<file path="config.mk">
export PLATFORM = asap7
export DESIGN_NAME = ebox_mbox_req
export DESIGN_NICKNAME = d
export VERILOG_FILES = /design/src/rtl/ebox_mbox_req.sv
export SDC_FILE = /design/constraint.sdc
export NUM_CORES = 1
export LEC_CHECK = 0
export BUFFER_PORTS_ARGS = -buffer_cell BUFx2_ASAP7_75t_R
export CAP_MARGIN = 20
export CORE_ASPECT_RATIO = 0.9
export CORE_MARGIN = 1
export CORE_UTILIZATION = 30
export CORNER = BC
export CTS_BUF_LIST = BUFx8_ASAP7_75t_R BUFx16f_ASAP7_75t_R
export DETAILED_ROUTE_END_ITERATION = 6
export GPL_ROUTABILITY_DRIVEN = 0
export GPL_TIMING_DRIVEN = 0
export MAX_ROUTING_LAYER = M5
export PLACE_DENSITY = 0.63
export SYNTH_ARGS = -nofsm -noshare
export SYNTH_HDL_FRONTEND = slang
export SYNTH_SLANG_ARGS = --single-unit
</file>
<file path="constraint.sdc">
# times in ps, capacitances in fF
create_clock -name eboxClk -period 323 [get_ports eboxClk]
set_clock_uncertainty 15 [all_clocks]
set_input_delay 16.15 -clock eboxClk [delete_from_list [all_inputs] [get_ports eboxClk]]
set_output_delay 16.15 -clock eboxClk [all_outputs]
set_load 2 [all_outputs]
</file>
<file path="src/rtl/ebox_mbox_req.sv">
// ebox_mbox_req: turns one EBOX memory cycle into the MBOX request handshake.
// A retry limit and a response timeout bound every cycle.
// Optional feature macro: EBOX_MBOX_PARITY_EN (odd parity on the cache data bus).
module ebox_mbox_req #(
    parameter int unsigned TIMEOUT   = 255,
    parameter int unsigned MAX_RETRY = 15
) (
    input  logic        eboxClk,
    input  logic        eboxReset,
    input  logic        reqValid,
    input  logic        reqRead,
    input  logic        reqWrite,
    input  logic [22:0] reqVMA,
    input  logic [35:0] reqWData,
    output logic        reqBusy,
    output logic        respValid,
    output logic [35:0] respData,
    output logic        respErr,
    output logic        eboxReq,
    output logic [22:0] mboxVMA,
    output logic        mboxRead,
    output logic        mboxWrite,
    output logic [35:0] cacheDataWrite,
    input  logic        cshEBOXT0,
    input  logic        cshEBOXRetry,
    input  logic        mboxRespIn,
    input  logic [35:0] cacheDataRead,
    input  logic        nxmErr
`ifdef EBOX_MBOX_PARITY_EN
    ,
    input  logic        cacheParRead,
    output logic        cacheParWrite
`endif
);

    localparam int unsigned TW = $clog2(TIMEOUT + 1);
    localparam int unsigned RW = $clog2(MAX_RETRY + 1);

    typedef enum logic [2:0] {
        S_IDLE,
        S_REQ,
        S_WAIT,
        S_ERR,
        S_DONE
    } state_t;

    state_t        state_q, state_d;
    logic [TW-1:0] tmo_q, tmo_d, tmo_inc;
    logic [RW-1:0] rty_q, rty_d, rty_inc;
    logic          err_q, err_d;
    logic          tmo_hit;
    logic          par_ok;

    logic          busy_q, busy_d;
    logic          rv_q, rv_d;
    logic          rerr_q, rerr_d;
    logic [35:0]   rdata_q, rdata_d;
    logic          ereq_q, ereq_d;
    logic [22:0]   vma_q, vma_d;
    logic          rd_q, rd_d;
    logic          wr_q, wr_d;
    logic [35:0]   wdata_q, wdata_d;
`ifdef EBOX_MBOX_PARITY_EN
    logic          wpar_q, wpar_d;
`endif

    // Read-data acceptance: odd parity over data plus parity bit when enabled
`ifdef EBOX_MBOX_PARITY_EN
    assign par_ok = ^{cacheDataRead, cacheParRead};
`else
    assign par_ok = 1'b1;
`endif

    // Saturating counter increments; timeout fires once TIMEOUT cycles were spent in REQ/WAIT
    always_comb begin
        tmo_inc = (tmo_q == TW'(TIMEOUT))   ? tmo_q : tmo_q + TW'(1);
        rty_inc = (rty_q == RW'(MAX_RETRY)) ? rty_q : rty_q + RW'(1);
        tmo_hit = (tmo_inc == TW'(TIMEOUT));
    end

    // Next-state, counter, latch and registered-output computation
    always_comb begin
        state_d = state_q;
        tmo_d   = tmo_q;
        rty_d   = rty_q;
        err_d   = err_q;
        rdata_d = rdata_q;
        vma_d   = vma_q;
        rd_d    = rd_q;
        wr_d    = wr_q;
        wdata_d = wdata_q;
`ifdef EBOX_MBOX_PARITY_EN
        wpar_d  = wpar_q;
`endif
        case (state_q)
            S_IDLE: begin
                if (reqValid) begin
                    vma_d   = reqVMA;
                    rd_d    = reqRead;
                    wr_d    = reqWrite;
                    wdata_d = reqWData;
`ifdef EBOX_MBOX_PARITY_EN
                    wpar_d  = ~^reqWData;
`endif
                    tmo_d   = '0;
                    rty_d   = '0;
                    if (reqRead ^ reqWrite) begin
                        state_d = S_REQ;
                    end else begin
                        state_d = S_DONE;
                        err_d   = 1'b1;
                    end
                end
            end
            S_REQ: begin
                tmo_d = tmo_inc;
                if (nxmErr) begin
                    state_d = S_ERR;
                end else if (cshEBOXRetry) begin
                    rty_d = rty_inc;
                    if ((rty_inc == RW'(MAX_RETRY)) || tmo_hit) begin
                        state_d = S_ERR;
                    end
                end else if (cshEBOXT0) begin
                    state_d = rd_q ? S_WAIT : S_DONE;
                end else if (tmo_hit) begin
                    state_d = S_ERR;
                end
            end
            S_WAIT: begin
                tmo_d = tmo_inc;
                if (nxmErr) begin
                    state_d = S_ERR;
                end else if (mboxRespIn) begin
                    rdata_d = cacheDataRead;
                    state_d = S_DONE;
                    if (!par_ok) begin
                        err_d = 1'b1;
                    end
                end else if (tmo_hit) begin
                    state_d = S_ERR;
                end
            end
            S_ERR: begin
                err_d   = 1'b1;
                state_d = S_DONE;
            end
            S_DONE: begin
                tmo_d   = '0;
                rty_d   = '0;
                err_d   = 1'b0;
                state_d = S_IDLE;
            end
            default: begin
                state_d = S_IDLE;
            end
        endcase

        busy_d = (state_d != S_IDLE);
        rv_d   = (state_d == S_DONE);
        rerr_d = (state_d == S_DONE) && err_d;
        ereq_d = (state_d == S_REQ);
    end

    // State and output registers with synchronous reset
    always_ff @(posedge eboxClk) begin
        if (eboxReset) begin
            state_q <= S_IDLE;
            tmo_q   <= '0;
            rty_q   <= '0;
            err_q   <= 1'b0;
            busy_q  <= 1'b0;
            rv_q    <= 1'b0;
            rerr_q  <= 1'b0;
            rdata_q <= '0;
            ereq_q  <= 1'b0;
            vma_q   <= '0;
            rd_q    <= 1'b0;
            wr_q    <= 1'b0;
            wdata_q <= '0;
`ifdef EBOX_MBOX_PARITY_EN
            wpar_q  <= 1'b0;
`endif
        end else begin
            state_q <= state_d;
            tmo_q   <= tmo_d;
            rty_q   <= rty_d;
            err_q   <= err_d;
            busy_q  <= busy_d;
            rv_q    <= rv_d;
            rerr_q  <= rerr_d;
            rdata_q <= rdata_d;
            ereq_q  <= ereq_d;
            vma_q   <= vma_d;
            rd_q    <= rd_d;
            wr_q    <= wr_d;
            wdata_q <= wdata_d;
`ifdef EBOX_MBOX_PARITY_EN
            wpar_q  <= wpar_d;
`endif
        end
    end

    assign reqBusy        = busy_q;
    assign respValid      = rv_q;
    assign respErr        = rerr_q;
    assign respData       = rdata_q;
    assign eboxReq        = ereq_q;
    assign mboxVMA        = vma_q;
    assign mboxRead       = rd_q;
    assign mboxWrite      = wr_q;
    assign cacheDataWrite = wdata_q;
`ifdef EBOX_MBOX_PARITY_EN
    assign cacheParWrite  = wpar_q;
`endif

endmodule
</file>
==> results of run 1 <==
==> registers in the layout (all words and copies together) (netlist names), 3 cells and up <==
name,flops
cacheDataWrite,36
state_q,3
rty_q,4
tmo_q,8
respData,36
mboxVMA,23
==> layer usage <==
metal	part of all wire	global-route usage	vias to the layer above
M7	0	-	-
M6	0	-	0
M5	0.047	0.0278	0
M4	0.096	0.0341	128
M3	0.49	0.137	420
M2	0.36	0.169	3677
M1	-	-	2987
==> worst max-delay path by stage <==
| stage | endpoint | slack [ps] | from | cells past startpoint |
|---|---|---|---|---|
| 2_1_floorplan | eboxReq | 79 | tmo_q[1] | 6 |
| 3_3_place_gp | eboxReq | 67 | tmo_q[1] | 6 |
| 3_5_place_dp | eboxReq | 68 | tmo_q[1] | 6 |
| 4_1_cts | eboxReq | 60 | tmo_q[1] | 6 |
| 5_1_grt | state_q[0] | 48 | tmo_q[1] | 7 |
| 6_report | state_q[0] | 53 | tmo_q[1] | 7 |
==> through the flow <==
step                hold WS, ps  std cells  utilization  power (mW)
global route            -0.0662       1264        0.530        1.95
detailed placement         20.0        865        0.385       0.973
CTS                       -37.3       1077        0.471        1.85
global placement           19.5        865        0.385       0.972
finish                    0.194       1264        0.530        1.91
floorplan                -0.994        555            -       0.874
==> logic make-up after synthesis <==
| group | Yosys count | synth area share |
|---|---|---|
| xor+xnor | 4 | 0.00904 |
| buf+inv | 150 | 0.107 |
| fa+ha+maj | 1 | 0.00185 |
| flops | 116 | 0.477 |
| simple gates | 147 | 0.185 |
| compound gates | 137 | 0.220 |
==> cells in the final DEF, fill, tap and decap left out, drive strengths merged, types with 2 or more instances in the layout <==
cell / n
NAND2: 41
OR4: 4
OA21: 13
OR2: 66
AO221: 2
NOR2: 15
OR3: 7
AND2: 4
DFFHQN: 116
AOI21: 4
XNOR2: 3
BUF: 628
OR5: 2
AND3: 5
INV: 125
OAI21: 2
OA211: 103
AO21: 10
==> area by class of cell <==
| class | instances | area (µm²) |
|---|---|---|
| buffer | 36 | 2.62 |
| clock buffer | 21 | 6.15 |
| clock inverter | 11 | 0.685 |
| fill | 1051 | 109 |
| inverter | 114 | 4.99 |
| multi-input combinational | 289 | 29.5 |
| sequential | 116 | 33.8 |
| tap | 106 | 3.09 |
| timing repair buffer | 571 | 41.6 |
==> timing repair <==
action / CTS / global route
hold endpoints to repair: 115 / 96
hold buffers: 180 / 187
gates resized for setup: 0 / 0
==> critical path, stage by stage, from the launching register on <==
cell	delay [ps]
DFFHQNx1	50
OR5x1	48
OR4x2	42
AND2x2	19
OR4x1	32
AO21x2	25
BUFx2	16
NOR2x1	6
==> power by group through the flow <==
stage / Combinational, mW / Sequential (mW) / Clock, mW
after floorplan: 0.234 / 0.640 / 0
after global placement: 0.331 / 0.642 / 0
after detailed placement: 0.332 / 0.641 / 0
after CTS: 0.383 / 0.628 / 0.837
after global routing: 0.469 / 0.630 / 0.855
final: 0.450 / 0.629 / 0.829
==> impl_metrics.toml, run 1 <==
[clock_network]
cts_buffers = 17
clk_latency_ps = 60
clockBufferDepth = 2
path_clk_slew_ps = 9
htreeDepth = 4
clock-sinks = 116
tritoncts = "built"
cts-root-buf = "BUFx8"
postCtsSetupBuffers = 0

[sta]
tightestPinTransition_ps = 52.8
period_share = 0.837
hold_viol_final = 0
finalMaxSlewViolations = 0
fin_setup_tns_ps = 0
period_needed_ps = 270
setup_violations = 0
slew_headroom = 0.835
max_freq_ghz = 3.70
worst_slack_ps = 52.7
grt_setup_unrepaired = "false"

[power]
powerDensity_nw_per_um2 = 15600
seqPwrFrac = 0.330
p_int_mw = 1.43
leakagePower_nw = 79.7
pwr-share-clk = 0.434
power.switching_uw = 474
pwr-share-comb = 0.236
irDropWorstVdd_mv = 11.2
p_sw_frac = 0.248

[setup_path]
r2r_cells = 7
cp-end-kind = "register"
critPathKind = "reg -> reg"
cp_max_fo = 6
r2r_start = "tmo_q[1]"
r2r_end = "state_q[0]"
start_kind = "register"
crit_required_ps = 352
reg2reg_slack_ps = 53
critPathArrivalTime_ps = 300

[finish]
drive_gt1_frac = 0.717
fin_nets = 1249
syn2layout_area_growth_pct = 72.7
antennaDiodeCount = 0
fin_area_um2 = 123

[drt]
first_pass_iters = 4
dr_wl_m4_um = 211
viasPerCell = 5.71
first_iter_violations = 165
wirelength_m2_um = 793
drt_wl_total_um = 2190
ant_nets = 0
wl_m3_um = 1080
via_count = 7212
drc_errors = 0
wl_per_cell_um = 1.73

[place]
dpl-instance-area_um2 = 88.9
place_hpwl_um = 1310
port_buffers = 204
preCtsSetupSlack_ps = 67.7

[die]
die_h_um = 16.6
initial_core_util = 0.307
io_pins = 205
die_w_um = 18.2
rows = 53
core_um2 = 231
die_area_um2 = 302

[hold_path]
hold_class = "in -> reg"
hold_depth = 5
hold_start = "reqWData[0]"
hold_end = "cacheDataWrite[0]"

[synthesis]
synth_area_leaders = "DFFHQNx1 48%, OA211x2 17%, OR2x2 8.1%"
synthArstFlopShare = 0
seq_area_frac_synth = 0.477
synth_cell_type_count = 28
synth-main-ff-cell = "DFFHQNx1"
syn-cell-area_um2 = 70.9
ys_ff_latch = 116
yosys-top-cells-count = "116 x DFFHQNx1, 114 x INVx1, 103 x OA211x2"
syn_inst = 555
yosysWarnings = 1
syn_nets = 659
yosysMostFrequentCell = "DFFHQNx1"
avgSynthCellArea_um2 = 0.128
yosys.area.top_type_share = 0.477
synth_top_area_cell = "DFFHQNx1"

[status]
status = "finished clean"

[global_route]
grt_max_degree = 17
grt_pass1_wl_um = 2940
grt_overflow = 0
track_usage = 0.0971
grt_pass1_vias = 6172

[flow_run]
cap_violations = 0
Note: power is estimated with default switching activity, not from simulation.
==> run 2, diff against run 1 <==
PLACE_DENSITY = 0.65   (was 0.63)
clock period = 220 ps   (was 323 ps; I/O delays follow)
==> impl_metrics.toml, run 2 (same netlist as run 1, synthesis figures left out) <==
[status]
status = "complete, but fails checks"
violations = "negative setup slack"

[global_route]
grt_max_degree = 17
grt_pass1_vias = 6245
grtUsagem3 = 0.146
grt_pass1_wl_um = 3030
use_m4 = 0.0363
track_usage = 0.102
m2_usage = 0.171
grt-busiest-layer = "M2"
grt_overflow = 0

[clock_network]
clk_latency_ps = 57
htreeDepth = 4
path_clk_slew_ps = 9
clockBufferDepth = 2
cts-root-buf = "BUFx8"
tritoncts = "built"
cts_buffers = 17
clock-sinks = 116

[die]
core_um2 = 231
io_pins = 205
rows = 53
initial_core_util = 0.307
die_area_um2 = 302
die_w_um = 18.2
die_h_um = 16.6

[finish]
antennaDiodeCount = 0
final_common_cell = "BUFx2"
drive_gt1_frac = 0.729
final_cells = 1304
syn2layout_area_growth_pct = 77.3
final_cell_mix = "632 x BUFx2, 116 x INVx1, 115 x DFFHQNx1, 103 x OA211x2, 66 x OR2x2"
fin_nets = 1290

[setup_path]
cp-end-kind = "register"
critPathArrivalTime_ps = 250
critPathKind = "reg -> reg"
cp_max_fo = 5
crit_required_ps = 249
r2r_cells = 7
start_kind = "register"

[sta]
finalMaxSlewViolations = 0
grt_setup_unrepaired = "true"
hold_viol_final = 0
max_freq_ghz = 4.54
period_share = 1.00
period_needed_ps = 220
tightestPinTransition_ps = 47.6
setup_violations = 1
worst_slack_ps = -0.462
slew_headroom = 0.851

[flow_run]
cap_violations = 0

[place]
place_hpwl_um = 1330
dp.cells = 865
preCtsSetupSlack_ps = -29.4
port_buffers = 204

[power]
p_total_mw = 2.79
powerDensity_nw_per_um2 = 22200
leakagePower_nw = 82.5
irDropWorstVdd_mv = 16.5

[drt]
viasPerCell = 5.73
wl_per_cell_um = 1.78
drc_errors = 0
ant_nets = 0
drt_wl_total_um = 2320
first_pass_iters = 4
via_count = 7478
first_iter_violations = 124

[hold_path]
hold_depth = 7
hold_class = "in -> reg"
run 2: cell count changes in the layout (fill, tap and decap cells not counted), moves of 2 or more:
cell / delta
BUFx6f: +5
BUFx8: -2
INVx2: +3
INVx3: -2
BUFx3: +10
BUFx2: +25
run 2: metrics by stage:
| stage | hold WS [ps] | setup TNS (ps) | instance area (µm²) | util |
|---|---|---|---|---|
| 2_1_floorplan | -6.14 | -66.4 | 71.0 | - |
| 3_3_place_gp | 12.5 | -481 | 88.9 | 0.385 |
| 3_5_place_dp | 12.5 | -467 | 88.9 | 0.385 |
| 4_1_cts | -42.4 | -80.1 | 109 | 0.473 |
| 5_1_grt | 0.139 | -6.62 | 126 | 0.545 |
| 6_report | 1.07 | -0.462 | 126 | 0.545 |
run 2: worst max-delay path, cell delays in order, from the launching register on:
cell and delay [ps]:
DFFHQNx2 43, BUFx6f 16, OR3x1 22, XNOR2x2 20, OA22x2 18, OR4x1 34
AO21x2 26, AOI21x1 9
run 2: cell type report:
cell class                      instances  area [µm²]
Clock buffer                           19        5.80
Inverter                              114        5.00
Tap cell                              106        3.09
Sequential cell                       116        33.8
Buffer                                 36        2.90
Clock inverter                         12       0.758
Timing Repair Buffer                  612        44.9
Multi-Input combinational cell        289        29.5
Fill cell                            1073         105
run 2: repair_timing:
action,4_1_cts,5_1_grt
endpoints found under the setup margin,38,39
gates cloned,0,0
setup buffers,7,4
hold buffers,181,216
pin swaps,4,7
hold endpoints to repair,116,112
gates resized for setup,4,12
run 2: per-layer routing:
layer  wire, µm  vias up
M7            0        -
M6            0        0
M5          115        0
M4          206      128
M3         1140      431
M2          852     3851
M1            -     3068
run 2: path summary, 6_finish.rpt:
| path | start | end | slack (ps) |
|---|---|---|---|
| worst max-delay path | tmo_q[1] | reqBusy | -0.5 |
| worst min-delay path | mboxRespIn | eboxReq | 1 |
| worst max register to register | tmo_q[1] | reqBusy | -0.5 |
| worst min register to register | rty_q[3] | rty_q[2] | 28 |
run 2: power by group:
part | internal, mW | total, mW | switching [mW]
Sequential | 0.900 | 0.923 | 0.0226
Combinational | 0.414 | 0.690 | 0.277
Clock | 0.772 | 1.18 | 0.408
Total | 2.09 | 2.79 | 0.707
==> run 3, diff against run 2 <==
BUFFER_PORTS_ARGS = -buffer_cell BUFx4_ASAP7_75t_R   (was -buffer_cell BUFx2_ASAP7_75t_R)
TNS_END_PERCENT = 5   (was unset)
==> impl_metrics.toml, run 3 (same netlist as run 1, synthesis figures left out) <==
[global_route]
track_usage = 0.101
grt_pass1_wl_um = 3010
grt_overflow = 0
grt_pass1_vias = 6317
grt_max_degree = 17

[power]
powerDensity_nw_per_um2 = 23100
p_total_mw = 3.00
leakagePower_nw = 88.3
irDropWorstVdd_mv = 14.1

[finish]
drive_gt1_frac = 0.724
antennaDiodeCount = 0
final_cell_mix = "399 x BUFx2, 204 x BUFx4, 115 x DFFHQNx1, 113 x INVx1, 103 x OA211x2"
syn2layout_area_growth_pct = 83.6
final_common_cell = "BUFx2"
fin_area_um2 = 130
fin_nets = 1257

[sta]
max_freq_ghz = 4.49
period_share = 1.01
tightestPinTransition_ps = 48.7
grt_setup_unrepaired = "true"
hold-worst-slack_ps = -0.361
setup_violations = 2
slew_headroom = 0.848
hold_viol_final = 1
period_needed_ps = 223
fin_setup_tns_ps = -3.93
finalMaxSlewViolations = 0
worst_slack_ps = -2.79

[place]
preCtsSetupSlack_ps = -29.2
port_buffers = 204
dpl-instance-area_um2 = 94.9
place_hpwl_um = 1330

[clock_network]
clk_latency_ps = 59
clockBufferDepth = 2
htreeDepth = 4
path_clk_slew_ps = 10
tritoncts = "built"
clock-sinks = 116
cts_buffers = 17
cts-root-buf = "BUFx8"

[hold_path]
hold_class = "in -> reg"
hold_depth = 5
hold_start = "cacheDataRead[14]"
hold_end = "respData[14]"

[drt]
first_iter_violations = 150
drt_wl_total_um = 2250
ant_nets = 0
viasPerCell = 5.70
drc_errors = 0
via_count = 7245
first_pass_iters = 4
wl_per_cell_um = 1.76

[setup_path]
cp_max_fo = 5
critPathArrivalTime_ps = 253
start_kind = "register"
r2r_start = "tmo_q[0]"
r2r_cells = 6
cp_slowest_cell = "DFFHQNx1"
critical-path-max-stage-delay_ps = 45
cpLargestDelayFamily = "simple AND/OR/NAND/NOR gates"
crit_required_ps = 250
r2r_end = "reqBusy"
critPathKind = "reg -> reg"
crit_chain = "OR5x1 > OR4x2 > AND2x2 > OR4x1 > AO21x2 > AOI21x1"
crit_buf_inv = 0
reg2reg_slack_ps = -3
cp-end-kind = "register"

[die]
die_w_um = 18.2
core_um2 = 231
io_pins = 205
die_area_um2 = 302
rows = 53
die_h_um = 16.6
initial_core_util = 0.307

[status]
violations = "negative hold slack, negative setup slack"
status = "complete, but fails checks"

[flow_run]
cap_violations = 0
-- run 3: cell types whose count changed in the layout (fill, tap and decap cells not counted), sizes merged --
cell	change
BUF	-28
INV	-4
-- run 3: report_power, final --
group / internal, mW / leakage (nW) / switching, mW
registers: 0.899 / 18.9 / 0.0227
clock network: 0.914 / 7.43 / 0.431
logic: 0.465 / 62.0 / 0.271
total: 2.28 / 88.3 / 0.725
-- run 3: worst max path at each step --
| stage | from | end | slack, ps | cells past startpoint |
|---|---|---|---|---|
| after floorplan | tmo_q[1] | eboxReq | -17 | 6 |
| after global placement | tmo_q[1] | eboxReq | -29 | 6 |
| after detailed placement | tmo_q[1] | eboxReq | -29 | 6 |
| after CTS | tmo_q[3] | reqBusy | -6 | 6 |
| after global routing | tmo_q[0] | reqBusy | -8 | 6 |
| final | tmo_q[0] | reqBusy | -3 | 6 |
-- run 3: what timing repair did --
action                                 4_1_cts  5_1_grt
hold buffers                               182      186
pin swaps                                    2        4
resized for setup                           10        4
setup buffers                                5        2
endpoints found under the hold margin      115      104
setup endpoints to repair                   38       42
-- run 3: worst min-delay path, stage by stage --
cell,delay (ps)
BUFx2,10
BUFx2,12
BUFx4,17
BUFx2,13
OA211x2,21
-- run 3: layout make-up --
| class | count | area (µm²) |
|---|---|---|
| fill | 1070 | 101 |
| timing repair buffer | 579 | 48.3 |
| sequential | 116 | 33.8 |
| multi-input combinational | 289 | 29.5 |
| clock buffer | 24 | 6.97 |
| inverter | 114 | 5.00 |
| tap | 106 | 3.09 |
| buffer | 36 | 2.90 |
| clock inverter | 8 | 0.656 |
-- run 3: metrics by stage --
stage	hold slack (ps)	util	instances
after floorplan	-6.14	-	555
after global placement	15.0	0.411	865
after detailed placement	15.0	0.411	865
after CTS	-45.8	0.504	1084
after global routing	-0.0828	0.564	1272
final	-0.361	0.564	1272
-- run 3: per-layer routing --
metal / GRT usage / vias up / routed length [µm] / share of wire
M7: - / - / 0 / 0
M6: - / 0 / 0 / 0
M5: 0.0315 / 0 / 103 / 0.046
M4: 0.0361 / 128 / 214 / 0.095
M3: 0.141 / 411 / 1090 / 0.49
M2: 0.176 / 3703 / 835 / 0.37
M1: - / 3003 / - / -
